[src/rtl/multicycle_ctrl_if.sv]
// Control bundle between the multicycle controller and the MIPS-subset datapath.
// master = controller side, slave = datapath side.
interface multicycle_ctrl_if;
   logic [5:0] opcode;
   logic [5:0] funct;
   logic       zero;
   logic       overflow;
   logic       pc_write;
   logic       ir_write;
   logic       iord;
   logic       mem_wr;
   logic       reg_wr;
   logic [1:0] reg_dst_sel;
   logic [2:0] mem_to_reg_sel;
   logic [2:0] pc_src_sel;
   logic       alu_src_a;
   logic [1:0] alu_src_b;
   logic [2:0] alu_op;
   logic       epc_write;
   logic       cause;
   logic [3:0] state_out;

   modport master (
      input  opcode, funct, zero, overflow,
      output pc_write, ir_write, iord, mem_wr, reg_wr, reg_dst_sel,
             mem_to_reg_sel, pc_src_sel, alu_src_a, alu_src_b, alu_op,
             epc_write, cause, state_out
   );

   modport slave (
      output opcode, funct, zero, overflow,
      input  pc_write, ir_write, iord, mem_wr, reg_wr, reg_dst_sel,
             mem_to_reg_sel, pc_src_sel, alu_src_a, alu_src_b, alu_op,
             epc_write, cause, state_out
   );
endinterface

[src/rtl/multicycle_ctrl.sv]
// Multicycle control FSM for the 32-bit MIPS-subset datapath: fetch, decode,
// execute, memory, writeback, plus overflow / invalid-opcode exceptions.
//
// state   | meaning
// RESET   | post-reset idle, one full cycle before the first fetch
// FETCH   | memory read of instruction, MEM_WAIT+1 cycles, PC+4
// DECODE  | instruction dispatch, branch target computed into ALUOut
// EXEC_R  | R-type ALU operation
// WB_R    | R-type / mfhi / mflo register writeback
// ADDR    | lw/sw effective address
// MEM_RD  | data read, MEM_WAIT+1 cycles
// WB_LW   | load writeback
// MEM_WR  | store strobe
// BRANCH  | beq/bne compare and conditional PC load
// JUMP    | j
// JAL     | jal, link to $31
// JR      | jr
// ADDI_EX | addi add
// ADDI_WB | addi writeback
// EXC     | EPC load and jump to exception vector
module multicycle_ctrl #(
   parameter int MEM_WAIT = 2
) (
   input logic              clk,
   input logic              reset_n,
   multicycle_ctrl_if.master bus
);

   localparam int CW = (MEM_WAIT > 0) ? $clog2(MEM_WAIT + 1) : 1;
   localparam logic [CW-1:0] CNT_TC = CW'(MEM_WAIT);

   localparam logic [2:0] ALU_NONE = 3'd0;
   localparam logic [2:0] ALU_ADD  = 3'd1;
   localparam logic [2:0] ALU_SUB  = 3'd2;
   localparam logic [2:0] ALU_AND  = 3'd3;

   typedef enum logic [3:0] {
      S_RESET   = 4'd0,
      S_FETCH   = 4'd1,
      S_DECODE  = 4'd2,
      S_EXEC_R  = 4'd3,
      S_WB_R    = 4'd4,
      S_ADDR    = 4'd5,
      S_MEM_RD  = 4'd6,
      S_WB_LW   = 4'd7,
      S_MEM_WR  = 4'd8,
      S_BRANCH  = 4'd9,
      S_JUMP    = 4'd10,
      S_JAL     = 4'd11,
      S_JR      = 4'd12,
      S_ADDI_EX = 4'd13,
      S_ADDI_WB = 4'd14,
      S_EXC     = 4'd15
   } state_t;

   typedef enum logic [3:0] {
      OP_ADD, OP_SUB, OP_AND, OP_SLT, OP_SLL, OP_MFHI, OP_MFLO, OP_JR,
      OP_LW, OP_SW, OP_BEQ, OP_BNE, OP_J, OP_JAL, OP_ADDI, OP_BAD
   } op_t;

   state_t        r_state;
   state_t        w_next;
   op_t           r_op;
   op_t           w_dec_op;
   logic [CW-1:0] r_cnt;
   logic          r_boot;
   logic          r_cause;
   logic          w_next_cause;
   logic          w_tc;

   logic       w_pc_write;
   logic       w_ir_write;
   logic       w_iord;
   logic       w_mem_wr;
   logic       w_reg_wr;
   logic [1:0] w_reg_dst_sel;
   logic [2:0] w_mem_to_reg_sel;
   logic [2:0] w_pc_src_sel;
   logic       w_alu_src_a;
   logic [1:0] w_alu_src_b;
   logic [2:0] w_alu_op;
   logic       w_epc_write;
   logic       w_cause;

   assign w_tc = (r_cnt == CNT_TC);

   always_comb begin
      w_dec_op = OP_BAD;
      if (bus.opcode == 6'h00) begin
         case (bus.funct)
            6'h20:   w_dec_op = OP_ADD;
            6'h22:   w_dec_op = OP_SUB;
            6'h24:   w_dec_op = OP_AND;
            6'h2A:   w_dec_op = OP_SLT;
            6'h00:   w_dec_op = OP_SLL;
            6'h10:   w_dec_op = OP_MFHI;
            6'h12:   w_dec_op = OP_MFLO;
            6'h08:   w_dec_op = OP_JR;
            default: w_dec_op = OP_BAD;
         endcase
      end else begin
         case (bus.opcode)
            6'h23:   w_dec_op = OP_LW;
            6'h2B:   w_dec_op = OP_SW;
            6'h04:   w_dec_op = OP_BEQ;
            6'h05:   w_dec_op = OP_BNE;
            6'h02:   w_dec_op = OP_J;
            6'h03:   w_dec_op = OP_JAL;
            6'h08:   w_dec_op = OP_ADDI;
            default: w_dec_op = OP_BAD;
         endcase
      end
   end

   // The decoded class is latched in DECODE so later states do not depend on IR timing.
   always_ff @(posedge clk or negedge reset_n) begin
      if (!reset_n) begin
         r_state <= S_RESET;
         r_cnt   <= '0;
         r_boot  <= 1'b0;
         r_op    <= OP_BAD;
         r_cause <= 1'b0;
      end else begin
         r_state <= w_next;
         r_boot  <= 1'b1;
         if (r_state == S_DECODE)
            r_op <= w_dec_op;
         if (w_next != r_state)
            r_cnt <= '0;
         else if ((r_state == S_FETCH || r_state == S_MEM_RD) && !w_tc)
            r_cnt <= r_cnt + CW'(1);
         if (w_next == S_EXC && r_state != S_EXC)
            r_cause <= w_next_cause;
      end
   end

   always_comb begin
      w_next           = r_state;
      w_next_cause     = 1'b0;
      w_pc_write       = 1'b0;
      w_ir_write       = 1'b0;
      w_iord           = 1'b0;
      w_mem_wr         = 1'b0;
      w_reg_wr         = 1'b0;
      w_reg_dst_sel    = 2'b00;
      w_mem_to_reg_sel = 3'd0;
      w_pc_src_sel     = 3'd0;
      w_alu_src_a      = 1'b0;
      w_alu_src_b      = 2'b00;
      w_alu_op         = ALU_NONE;
      w_epc_write      = 1'b0;
      w_cause          = 1'b0;

      case (r_state)
         S_RESET: begin
            if (r_boot)
               w_next = S_FETCH;
         end
         S_FETCH: begin
            w_alu_src_b = 2'b01;
            w_alu_op    = ALU_ADD;
            if (w_tc) begin
               w_ir_write = 1'b1;
               w_pc_write = 1'b1;
               w_next     = S_DECODE;
            end
         end
         S_DECODE: begin
            w_alu_src_b = 2'b11;
            w_alu_op    = ALU_ADD;
            case (w_dec_op)
               OP_ADD, OP_SUB, OP_AND, OP_SLT, OP_SLL: w_next = S_EXEC_R;
               OP_MFHI, OP_MFLO:                       w_next = S_WB_R;
               OP_JR:                                  w_next = S_JR;
               OP_LW, OP_SW:                           w_next = S_ADDR;
               OP_BEQ, OP_BNE:                         w_next = S_BRANCH;
               OP_J:                                   w_next = S_JUMP;
               OP_JAL:                                 w_next = S_JAL;
               OP_ADDI:                                w_next = S_ADDI_EX;
               default: begin
                  w_next       = S_EXC;
                  w_next_cause = 1'b0;
               end
            endcase
         end
         S_EXEC_R: begin
            w_alu_src_a = 1'b1;
            case (r_op)
               OP_ADD:         w_alu_op = ALU_ADD;
               OP_SUB, OP_SLT: w_alu_op = ALU_SUB;
               OP_AND:         w_alu_op = ALU_AND;
               default:        w_alu_op = ALU_NONE;
            endcase
            // slt also subtracts, but its overflow is architecturally irrelevant.
            if ((r_op == OP_ADD || r_op == OP_SUB) && bus.overflow) begin
               w_next       = S_EXC;
               w_next_cause = 1'b1;
            end else begin
               w_next = S_WB_R;
            end
         end
         S_WB_R: begin
            w_reg_wr      = 1'b1;
            w_reg_dst_sel = 2'b01;
            case (r_op)
               OP_SLT:  w_mem_to_reg_sel = 3'd5;
               OP_SLL:  w_mem_to_reg_sel = 3'd4;
               OP_MFHI: w_mem_to_reg_sel = 3'd2;
               OP_MFLO: w_mem_to_reg_sel = 3'd3;
               default: w_mem_to_reg_sel = 3'd0;
            endcase
            w_next = S_FETCH;
         end
         S_ADDR: begin
            w_alu_src_a = 1'b1;
            w_alu_src_b = 2'b10;
            w_alu_op    = ALU_ADD;
            w_next      = (r_op == OP_LW) ? S_MEM_RD : S_MEM_WR;
         end
         S_MEM_RD: begin
            w_iord = 1'b1;
            if (w_tc)
               w_next = S_WB_LW;
         end
         S_WB_LW: begin
            w_reg_wr         = 1'b1;
            w_mem_to_reg_sel = 3'd1;
            w_next           = S_FETCH;
         end
         S_MEM_WR: begin
            w_iord   = 1'b1;
            w_mem_wr = 1'b1;
            w_next   = S_FETCH;
         end
         S_BRANCH: begin
            w_alu_src_a  = 1'b1;
            w_alu_op     = ALU_SUB;
            w_pc_src_sel = 3'd1;
            w_pc_write   = ((r_op == OP_BEQ) && bus.zero) ||
                           ((r_op == OP_BNE) && !bus.zero);
            w_next       = S_FETCH;
         end
         S_JUMP: begin
            w_pc_write   = 1'b1;
            w_pc_src_sel = 3'd2;
            w_next       = S_FETCH;
         end
         S_JAL: begin
            w_pc_write       = 1'b1;
            w_pc_src_sel     = 3'd2;
            w_reg_wr         = 1'b1;
            w_reg_dst_sel    = 2'b10;
            w_mem_to_reg_sel = 3'd6;
            w_next           = S_FETCH;
         end
         S_JR: begin
            w_pc_write   = 1'b1;
            w_pc_src_sel = 3'd3;
            w_next       = S_FETCH;
         end
         S_ADDI_EX: begin
            w_alu_src_a = 1'b1;
            w_alu_src_b = 2'b10;
            w_alu_op    = ALU_ADD;
            if (bus.overflow) begin
               w_next       = S_EXC;
               w_next_cause = 1'b1;
            end else begin
               w_next = S_ADDI_WB;
            end
         end
         S_ADDI_WB: begin
            w_reg_wr = 1'b1;
            w_next   = S_FETCH;
         end
         S_EXC: begin
            w_epc_write  = 1'b1;
            w_pc_write   = 1'b1;
            w_pc_src_sel = 3'd4;
            w_cause      = r_cause;
            w_next       = S_FETCH;
         end
         default: w_next = S_RESET;
      endcase
   end

   assign bus.pc_write       = w_pc_write;
   assign bus.ir_write       = w_ir_write;
   assign bus.iord           = w_iord;
   assign bus.mem_wr         = w_mem_wr;
   assign bus.reg_wr         = w_reg_wr;
   assign bus.reg_dst_sel    = w_reg_dst_sel;
   assign bus.mem_to_reg_sel = w_mem_to_reg_sel;
   assign bus.pc_src_sel     = w_pc_src_sel;
   assign bus.alu_src_a      = w_alu_src_a;
   assign bus.alu_src_b      = w_alu_src_b;
   assign bus.alu_op         = w_alu_op;
   assign bus.epc_write      = w_epc_write;
   assign bus.cause          = w_cause;
   assign bus.state_out      = r_state;

endmodule

[src/flat_wrapper.sv]
// flat-port wrapper written by rule: the top's interface ports become plain ports
module multicycle_ctrl_flat 
#(
   parameter int MEM_WAIT = 2
)
  (clk, reset_n, bus_opcode, bus_funct, bus_zero, bus_overflow, bus_pc_write, bus_ir_write, bus_iord, bus_mem_wr, bus_reg_wr, bus_reg_dst_sel, bus_mem_to_reg_sel, bus_pc_src_sel, bus_alu_src_a, bus_alu_src_b, bus_alu_op, bus_epc_write, bus_cause, bus_state_out);
  multicycle_ctrl_if bus_i ();
  input logic clk;
  input logic reset_n;
  input wire logic [$bits(bus_i.opcode)-1:0] bus_opcode;
  input wire logic [$bits(bus_i.funct)-1:0] bus_funct;
  input wire logic [$bits(bus_i.zero)-1:0] bus_zero;
  input wire logic [$bits(bus_i.overflow)-1:0] bus_overflow;
  output wire logic [$bits(bus_i.pc_write)-1:0] bus_pc_write;
  output wire logic [$bits(bus_i.ir_write)-1:0] bus_ir_write;
  output wire logic [$bits(bus_i.iord)-1:0] bus_iord;
  output wire logic [$bits(bus_i.mem_wr)-1:0] bus_mem_wr;
  output wire logic [$bits(bus_i.reg_wr)-1:0] bus_reg_wr;
  output wire logic [$bits(bus_i.reg_dst_sel)-1:0] bus_reg_dst_sel;
  output wire logic [$bits(bus_i.mem_to_reg_sel)-1:0] bus_mem_to_reg_sel;
  output wire logic [$bits(bus_i.pc_src_sel)-1:0] bus_pc_src_sel;
  output wire logic [$bits(bus_i.alu_src_a)-1:0] bus_alu_src_a;
  output wire logic [$bits(bus_i.alu_src_b)-1:0] bus_alu_src_b;
  output wire logic [$bits(bus_i.alu_op)-1:0] bus_alu_op;
  output wire logic [$bits(bus_i.epc_write)-1:0] bus_epc_write;
  output wire logic [$bits(bus_i.cause)-1:0] bus_cause;
  output wire logic [$bits(bus_i.state_out)-1:0] bus_state_out;
  assign bus_i.opcode = bus_opcode;
  assign bus_i.funct = bus_funct;
  assign bus_i.zero = bus_zero;
  assign bus_i.overflow = bus_overflow;
  assign bus_pc_write = bus_i.pc_write;
  assign bus_ir_write = bus_i.ir_write;
  assign bus_iord = bus_i.iord;
  assign bus_mem_wr = bus_i.mem_wr;
  assign bus_reg_wr = bus_i.reg_wr;
  assign bus_reg_dst_sel = bus_i.reg_dst_sel;
  assign bus_mem_to_reg_sel = bus_i.mem_to_reg_sel;
  assign bus_pc_src_sel = bus_i.pc_src_sel;
  assign bus_alu_src_a = bus_i.alu_src_a;
  assign bus_alu_src_b = bus_i.alu_src_b;
  assign bus_alu_op = bus_i.alu_op;
  assign bus_epc_write = bus_i.epc_write;
  assign bus_cause = bus_i.cause;
  assign bus_state_out = bus_i.state_out;
  multicycle_ctrl #(.MEM_WAIT(MEM_WAIT)) u_core (.clk(clk), .reset_n(reset_n), .bus(bus_i));
endmodule
[config.mk]
export PLATFORM = ihp-sg13g2
export DESIGN_NAME = multicycle_ctrl_flat
export DESIGN_NICKNAME = d
export VERILOG_FILES = /design/src/rtl/multicycle_ctrl_if.sv /design/src/rtl/multicycle_ctrl.sv /design/src/flat_wrapper.sv
export SDC_FILE = /design/constraint.sdc
export NUM_CORES = 1
export LEC_CHECK = 0
export ABC_CLOCK_PERIOD_IN_PS = 1240
export BUFFER_PORTS_ARGS = -buffer_cell sg13g2_buf_4
export CAP_MARGIN = 10
export CORE_MARGIN = 20
export CORE_UTILIZATION = 50
export DETAILED_ROUTE_END_ITERATION = 8
export PLACE_DENSITY = 0.88
export SYNTH_ARGS = -nofsm -noshare
export SYNTH_HDL_FRONTEND = slang
export SYNTH_SLANG_ARGS = --single-unit
[constraint.sdc]
create_clock -name clk -period 1.24 [get_ports clk]
set_input_delay 0 -clock clk [delete_from_list [all_inputs] [get_ports clk]]
set_output_delay 0 -clock clk [all_outputs]
set_load 0.02 [all_outputs]
; Yosys cells after proc, flatten, opt, wreduce, memory -nomap -nowiden
; Cells that the tools add are included.
[word_totals]
wordCells = 123
input_bits = 16
reg_bits = 12
[classes]
n_eq_ne = 56
add_sub_neg = 1
n_reduce_logical = 29
mux = 32
[ops]
columns = op, count
row1 = $pmux W4 S8, 3
row2 = $eq A4 B4 Y1 const B, 19
row3 = $eq A4 B3 Y1 const B, 11
row4 = $eq A6 B6 Y1 const B, 6
row5 = $eq A4 B2 Y1 const B, 6
row6 = $mux W4, 6
row7 = $pmux W3 S4, 2
row8 = $pmux W3 S7, 1
row9 = $pmux W3 S3, 2
row10 = $reduce_or A4 Y1, 4
row11 = $reduce_or A2 Y1, 7
row12 = $eq A4 B1 Y1 const B, 3
row13 = $eq A6 B2 Y1 const B, 2
row14 = $eq A6 B3 Y1 const B, 2
row15 = $eq A6 B4 Y1 const B, 2
row16 = $eq A6 B5 Y1 const B, 2
row17 = $logic_not A4 Y1, 3
row18 = $logic_not A6 Y1, 2
row19 = $pmux W2 S3, 2
row20 = $mux W1, 11
row21 = $reduce_or A9 Y1, 1
row22 = $logic_and A1 B1 Y1, 5
row23 = $reduce_or A5 Y1, 1
row24 = $mux W2, 2
row25 = 10 further kinds, 13

; Logic depth before layout (Yosys ltp)
; Gate-level depths: netlist of the first run.
[depth]
word_depth = 9
mapped_depth = 11
ltp_nobuf = 8

; Least setup slack after synthesis of the first run
; OpenSTA, ideal clock, no wires.
[synth_path]
path_type = reg-to-reg
from = register u_core.r_state[3], in the netlist u_core.bus.state_out[3]
to = register u_core.r_cause
arrival_time_ns = 1.209
t_required_ns = 1.118
slack_ns = -0.091
path_buffers = 2
synth_period_minus_slack_ns = 1.331
stages_incl_launch_ff = 11
path_cell_list = dfrbpq_1 buf_4 or2_1 buf_4 nor3_1 nand3_1 nand3_1 or3_2 nand2b_1 a221oi_1 o21ai_1
[synth_between]
elab_chain_cells = 5
word_cells_on_any_way = 25
classes_between = eq/ne (17) / mux (5) / reduce/logical (3)
[synth_lines]
columns = element, line_no
row1 = "start, declared", multicycle_ctrl.sv:61  ; state_t r_state;
row2 = "start signal, assigned", multicycle_ctrl.sv:124  ; r_state <= w_next;
row3 = $eq A4 B3 Y1 / $eq A4 B4 Y1 (equally long branches), multicycle_ctrl.sv:154  ; case (r_state)
row4 = $reduce_or A9 Y1 (no line), n/a
row5 = $pmux W4 S8, multicycle_ctrl.sv:154
row6 = $eq A4 B4 Y1, multicycle_ctrl.sv:132  ; if (w_next == S_EXC && r_state != S_EXC)
row7 = $logic_and A1 B1 Y1, multicycle_ctrl.sv:132
row8 = "end signal, assigned", multicycle_ctrl.sv:133  ; r_cause <= w_next_cause;
row9 = "end, declared", multicycle_ctrl.sv:67  ; logic r_cause;
; Several ways; a longest one is shown, not always the timed one.
; A chain may end at the register's enable or synchronous reset.

; Worst setup path in the final report of the first run
[layout_path]
from = register u_core.r_state[2], in the netlist u_core.bus.state_out[2]
to = register u_core.r_cause
; Same word-level chain as after synthesis.

==> impl_metrics.py, run 1 <==
metrics = {
    "power": {
        "power_leakage_uw": 0.107,
        "p_seq_share_pct": 29.8,
        "swShare_pct": 41.5,
        "p_comb_share_pct": 63.5,
        "p_per_area_nw_per_um2": 751,
        "ir_drop_mv": 10.5,
        "internal-power_uw": 1580,
        "power.switching_uw": 1120,
        "p_total_uw": 2700,
        "p_clk_share_pct": 6.7,
    },
    "status": {
        "violations": "setup timing",
        "status": "finished with violations",
    },
    "clocking": {
        "clkTransAtPathRegs_ns": 0.04,
        "cts_tree": "done",
        "htree_levels": 1,
        "cts-buffers-inserted": 3,
        "clkSinkCount": 12,
        "clkLatencyLatePin_ns": 0.17,
        "cts_root_buffer": "buf_4",
        "cts-hold-fix-buffers": 0,
        "clk_path_buf_depth": 2,
    },
    "detailed_routing": {
        "drc_errors": 0,
        "wl_mm": 6.90,
        "first_iter_violations": 135,
        "drt_first_pass_iters": 4,
        "vias_per_cell": 6.20,
        "wl_per_cell_um": 22.4,
        "via_count": 1909,
        "ant_nets": 0,
    },
    "finish": {
        "fill_cells": 258,
        "fin_util_pct": 72.4,
        "area_growth_pct": 34.2,
        "nets": 325,
        "n_antenna_cell": 0,
        "fin_cells": 308,
        "drive_above_1_share_pct": 25.6,
    },
    "place": {
        "io_buffers": 39,
        "placedCellCount": 297,
        "gp_congestion": 0.537,
        "pre_cts_ws_ns": 0.00501,
        "hpwl_mm": 5.40,
    },
    "grt": {
        "grt-ovfl-total": 0,
        "antenna_found_initial": 0,
        "track_usage_pct": 7.15,
        "grt_pass1_wl_mm": 10.5,
        "grt_pass1_vias": 1791,
        "grt_max_degree": 9,
    },
    "min_path": {
        "hp-class": "input port to asynchronous set/reset pin",
    },
    "die": {
        "initial_core_util_pct": 54.0,
        "nWellTaps": 0,
        "die_y_um": 113,
        "row_count": 18,
        "pin_count": 41,
        "die_area_sq_um": 12800,
        "core_area_sq_um": 4960,
        "die_width_um": 113,
    },
    "synth": {
        "yosys_warnings": 1,
        "syn_area_sq_um": 2680,
        "synthFlopType": "dfrbpq_1",
        "postSynthCellCount": 230,
        "syn_nets": 246,
        "ys_ff_latch": 12,
        "syn_avg_cell_area_sq_um": 11.7,
        "synth_cell_types": 33,
        "yosysSeqAreaShare_pct": 21.9,
    },
    "worst_setup_path": {
        "crit_chain": "or2_1 -> nor3_2 -> buf_2 -> and3_1 -> a221oi_1 -> buf_1 -> nor2b_2 -> a221oi_1 -> o21ai_1",
        "crit_fanout": 5,
        "crit_path_start_kind": "register",
        "path_common_cell": "a221oi_1",
        "cp.required_ns": 1.29,
        "critPathSlowestCell": "dfrbpq_2",
        "path_class": "register to register",
        "crit_arrival_ns": 1.33,
        "cpPeakStageDelay_ns": 0.20,
        "worstSetupEndpointType": "register",
    },
    "job": {
        "drv_cap": 0,
    },
    "sta": {
        "maxSlewHeadroom_pct": 90.5,
        "setup_ws_ns": -0.0359,
        "period_share_pct": 103,
        "finalSetupTns_ns": -0.0897,
        "fin_crit_ns": 1.28,
        "worst_pin_slew_ns": 0.238,
        "skew_ns": 0.00634,
        "maxSlewViolCount": 0,
        "setup_viol": 3,
        "drv_fanout": 0,
        "hold_viol": 0,
        "rsz0062_at_grt": "yes",
        "fmax_mhz": 784,
    },
}
[worst paths after layout]
path,startpoint,endpoint,slack [ns],cells after the start
worst max register to register,u_core.bus.state_out[2],u_core.r_cause,-0.04,9
max in group asynchronous,reset_n,u_core.r_cnt[0],0.92,2
min in group clk,bus_overflow,u_core.r_cause,0.11,4
worst min-delay path,reset_n,u_core.r_boot,0.02,1
worst min register to register,u_core.r_cause,u_core.r_cause,0.29,2
worst max-delay path,u_core.bus.state_out[2],u_core.r_cause,-0.04,9
[synth_stat cells (3+ instances only)]
library cell  count  area share, %
a221oi_1          5            2.7
a22oi_1           4            1.6
dfrbpq_1         12             22
and2_1            7            2.4
nor2b_1          10            3.4
buf_4             5            2.7
nand2_1          27            7.3
a21oi_1          15            5.1
nand2b_1         13            4.4
buf_2             3            1.0
xnor2_1           7            3.8
or2_1             5            1.7
buf_1             4            1.1
xor2_1            3            1.6
nor2_1           16            4.3
nand3_1          11            3.7
nor3_1           15            5.1
mux2_1            3            2.0
nor4_1            8            3.3
inv_1            14            2.8
nand3b_1          3            1.4
o21ai_1          23            7.8
[power groups by stage]
stage	Combinational, uW	Sequential [uW]	Clock [uW]
2_1_floorplan	1090	818	0
3_3_place_gp	1530	785	0
3_5_place_dp	1560	786	0
4_1_cts	1600	780	181
5_1_grt	1860	814	199
6_report	1720	804	181
[critical path, delay by kind of cell, from the launching register on]
family / cells / cell delay, ns
AO/OA/AOI/OAI: 3 / 0.23
buffers and inverters: 2 / 0.21
flip-flops: 1 / 0.20
AND/OR/NAND/NOR: 4 / 0.51
[layout make-up]
cell class	count	area [sq um]	area share (%)
Clock buffer	4	50.8	1.41
Inverter	14	76.2	2.12
Multi-Input combinational cell	189	1930	53.7
Sequential cell	12	597	16.6
Tie cell	2	14.5	0.404
Timing Repair Buffer	87	927	25.8
[state kept, by name, indices dropped and copies added (netlist names)]
signal                cells
u_core.r_boot             1
u_core.bus.state_out      4
u_core.r_cnt              2
u_core.r_op               4
u_core.r_cause            1
[timing repair]
item | 4_1_cts | 5_1_grt
pin swaps | 2 | 22
endpoints found under the setup margin | 6 | 8
setup buffers | 1 | 7
gates resized for setup | 3 | 18
[logic make-up after synthesis]
logic type	count (synthesis)	synth area share, %
buffers and inverters	27	8.53
DFF	12	21.9
xor gates and xnor gates	10	5.42
AOI/OAI and AO/OA	49	18.1
and+or+nand+nor	125	41.9
other	2	0.542
muxes	5	3.52
[placed cells by master, fill, tap and decap left out, types with 7 or more instances in the layout]
cell type | Yosys | routed
a21oi_1 | 15 | 13
and2_1 | 7 | 7
buf_1 | 4 | 42
buf_2 | 3 | 7
buf_4 | 5 | 42
dfrbpq_1 | 12 | 7
inv_1 | 14 | 14
nand2_1 | 27 | 23
nand2b_1 | 13 | 13
nand3_1 | 11 | 11
nor2_1 | 16 | 13
nor2b_1 | 10 | 8
nor3_1 | 15 | 10
nor3_2 | 2 | 7
nor4_1 | 8 | 8
o21ai_1 | 23 | 23
xnor2_1 | 7 | 7
[routing by layer]
layer,up-vias,GRT usage [%],share of wire [%],routed length [um]
Metal5,-,0,0,0
Metal4,0,0.497,8.8,608
Metal3,119,10.4,42,2900
Metal2,835,18.9,49,3390
Metal1,955,-,-,-
[per-stage QoR]
| stage | hold WS (ns) | area, sq um |
|---|---|---|
| after floorplan | 0.0970 | 2750 |
| after global placement | 0.196 | 3420 |
| after detailed placement | 0.197 | 3420 |
| after CTS | 0.0212 | 3490 |
| after global routing | 0.0166 | 3600 |
| final | 0.0238 | 3600 |
(Power assumes the default switching activity.)
==> inputs of run 2 (changes only) <==
--- a/config.mk
+++ b/config.mk
@@ -12,6 +12,7 @@
 export CORE_UTILIZATION = 50
 export DETAILED_ROUTE_END_ITERATION = 8
 export PLACE_DENSITY = 0.88
+export RECOVER_POWER = 25
 export SYNTH_ARGS = -nofsm -noshare
 export SYNTH_HDL_FRONTEND = slang
 export SYNTH_SLANG_ARGS = --single-unit
==> impl_metrics.py, run 2 (same netlist as run 1, synthesis figures left out) <==
metrics = {
    "status": {
        "status": "finished with violations",
        "violations": "setup timing",
    },
    "grt": {
        "track_usage_pct": 7.15,
        "antenna_found_initial": 0,
        "grt-ovfl-total": 0,
        "grt_max_degree": 9,
        "grt_pass1_vias": 1791,
        "grt_pass1_wl_mm": 10.5,
    },
    "sta": {
        "setup_viol": 3,
        "drv_fanout": 0,
        "maxSlewHeadroom_pct": 90.7,
        "skew_ns": 0.00626,
        "period_share_pct": 103,
        "maxSlewViolCount": 0,
        "worst_pin_slew_ns": 0.233,
        "setup_ws_ns": -0.0359,
        "fin_crit_ns": 1.28,
        "rsz0062_at_grt": "yes",
        "finalSetupTns_ns": -0.0897,
        "hold_viol": 0,
        "fmax_mhz": 784,
    },
    "detailed_routing": {
        "drt_first_pass_iters": 4,
        "via_count": 1905,
        "wl_per_cell_um": 22.4,
        "routed.top_layer": "Metal4",
        "vias_per_cell": 6.19,
        "first_iter_violations": 136,
        "metal4WireLength_um": 604,
        "wl_mm": 6.91,
        "ant_nets": 0,
        "metal3_length_mm": 2.90,
        "drt-metal2-wl_mm": 3.40,
        "drc_errors": 0,
    },
    "place": {
        "hpwl_mm": 5.40,
        "pre_cts_ws_ns": 0.00501,
        "gp_congestion": 0.537,
        "io_buffers": 39,
    },
    "power": {
        "p_clk_share_pct": 6.7,
        "power_leakage_uw": 0.107,
        "p_seq_share_pct": 29.8,
        "swShare_pct": 41.5,
        "p_per_area_nw_per_um2": 753,
        "p_comb_share_pct": 63.5,
        "ir_drop_mv": 10.5,
        "internal-power_uw": 1580,
        "power.switching_uw": 1120,
    },
    "die": {
        "pin_count": 41,
        "row_count": 18,
        "die_y_um": 113,
        "core_area_sq_um": 4960,
        "initial_core_util_pct": 54.0,
        "nWellTaps": 0,
        "die_width_um": 113,
        "die_area_sq_um": 12800,
    },
    "worst_setup_path": {
        "crit_arrival_ns": 1.33,
        "critPathLaunch": "u_core.bus.state_out[2]",
        "worstSetupEndpointType": "register",
        "r2r_cells": 9,
        "critPathSlowestCell": "dfrbpq_2",
        "cpPeakStageDelay_ns": 0.20,
        "reg2reg_to": "u_core.r_cause",
        "crit_path_start_kind": "register",
        "reg2reg_from": "u_core.bus.state_out[2]",
        "crit_chain": "or2_1 -> nor3_2 -> buf_2 -> and3_1 -> a221oi_1 -> buf_1 -> nor2b_2 -> a221oi_1 -> o21ai_1",
        "crit_fanout": 5,
        "r2r_slack_ns": -0.04,
        "path_class": "register to register",
        "endpoint": "u_core.r_cause",
        "path_common_cell": "a221oi_1",
        "cp.required_ns": 1.29,
    },
    "finish": {
        "layout_common_cells": "43 x buf_1, 41 x buf_4, 23 x o21ai_1, 23 x nand2_1, 14 x inv_1",
        "drive_above_1_share_pct": 25.3,
        "nets": 325,
        "area_growth_pct": 33.9,
        "mostFrequentLayoutCell": "buf_1",
        "n_antenna_cell": 0,
        "fin_util_pct": 72.3,
    },
    "clocking": {
        "clk_path_buf_depth": 2,
        "clkLatencyLatePin_ns": 0.17,
        "cts-buffers-inserted": 3,
        "cts_root_buffer": "buf_4",
        "clkTransAtPathRegs_ns": 0.04,
        "cts_tree": "done",
        "clkSinkCount": 12,
        "htree_levels": 1,
    },
    "min_path": {
        "hp-class": "input port to asynchronous set/reset pin",
    },
    "job": {
        "drv_cap": 0,
    },
}
-- run 2: metrics by stage --
stage | std cells | area (sq um) | hold slack (ns) | total power, uW
detailed placement | 297 | 3420 | 0.197 | 2350
global placement | 297 | 3420 | 0.196 | 2310
global route | 308 | 3590 | 0.0998 | 2870
floorplan | 230 | 2750 | 0.0970 | 1900
CTS | 302 | 3490 | 0.0212 | 2560
finish | 308 | 3590 | 0.0916 | 2700
-- run 2: worst min path at each step --
stage	start	to	slack, ns	cells past startpoint
2_1_floorplan	reset_n	u_core.bus.state_out[0]	0.1	0
3_5_place_dp	reset_n	u_core.r_boot	0.20	1
6_report	reset_n	u_core.bus.state_out[2]	0.09	1
4_1_cts	reset_n	u_core.r_boot	0.02	1
3_3_place_gp	reset_n	u_core.r_boot	0.20	1
5_1_grt	reset_n	u_core.r_boot	0.1	1
-- run 2: worst max-delay path, delay by kind of cell, from the launching register on --
family,cells,cell delay [ns]
and+or+nand+nor,4,0.51
AOI/OAI and AO/OA,3,0.23
buffers and inverters,2,0.21
DFF,1,0.20
-- run 2: cell type report --
| class | instances | area, sq um |
|---|---|---|
| flip-flops and latches | 12 | 597 |
| multi-input cells | 189 | 1930 |
| repair buffers | 87 | 920 |
| inverters | 14 | 76.2 |
| clock buffers | 4 | 50.8 |
| tie cells | 2 | 14.5 |
| fillers | 259 | 1380 |
-- run 2: metal layers --
metal	global-route usage, %	up-vias
Metal5	0	-
Metal4	0.497	0
Metal3	10.4	117
Metal2	18.9	833
Metal1	-	955
-- run 2: what timing repair did --
item                       4_1_cts  5_1_grt
setup endpoints to repair        6        8
pin swaps                        2       22
resized for setup                3       18
setup buffers                    1        7
hold buffers                     0        0
-- run 2: power by group through the flow --
stage / clock network [uW] / logic, uW / registers (uW)
after global placement: 0 / 1530 / 785
final: 182 / 1720 / 804
after detailed placement: 0 / 1560 / 786
after floorplan: 0 / 1090 / 818
after CTS: 181 / 1600 / 780
after global routing: 199 / 1860 / 814
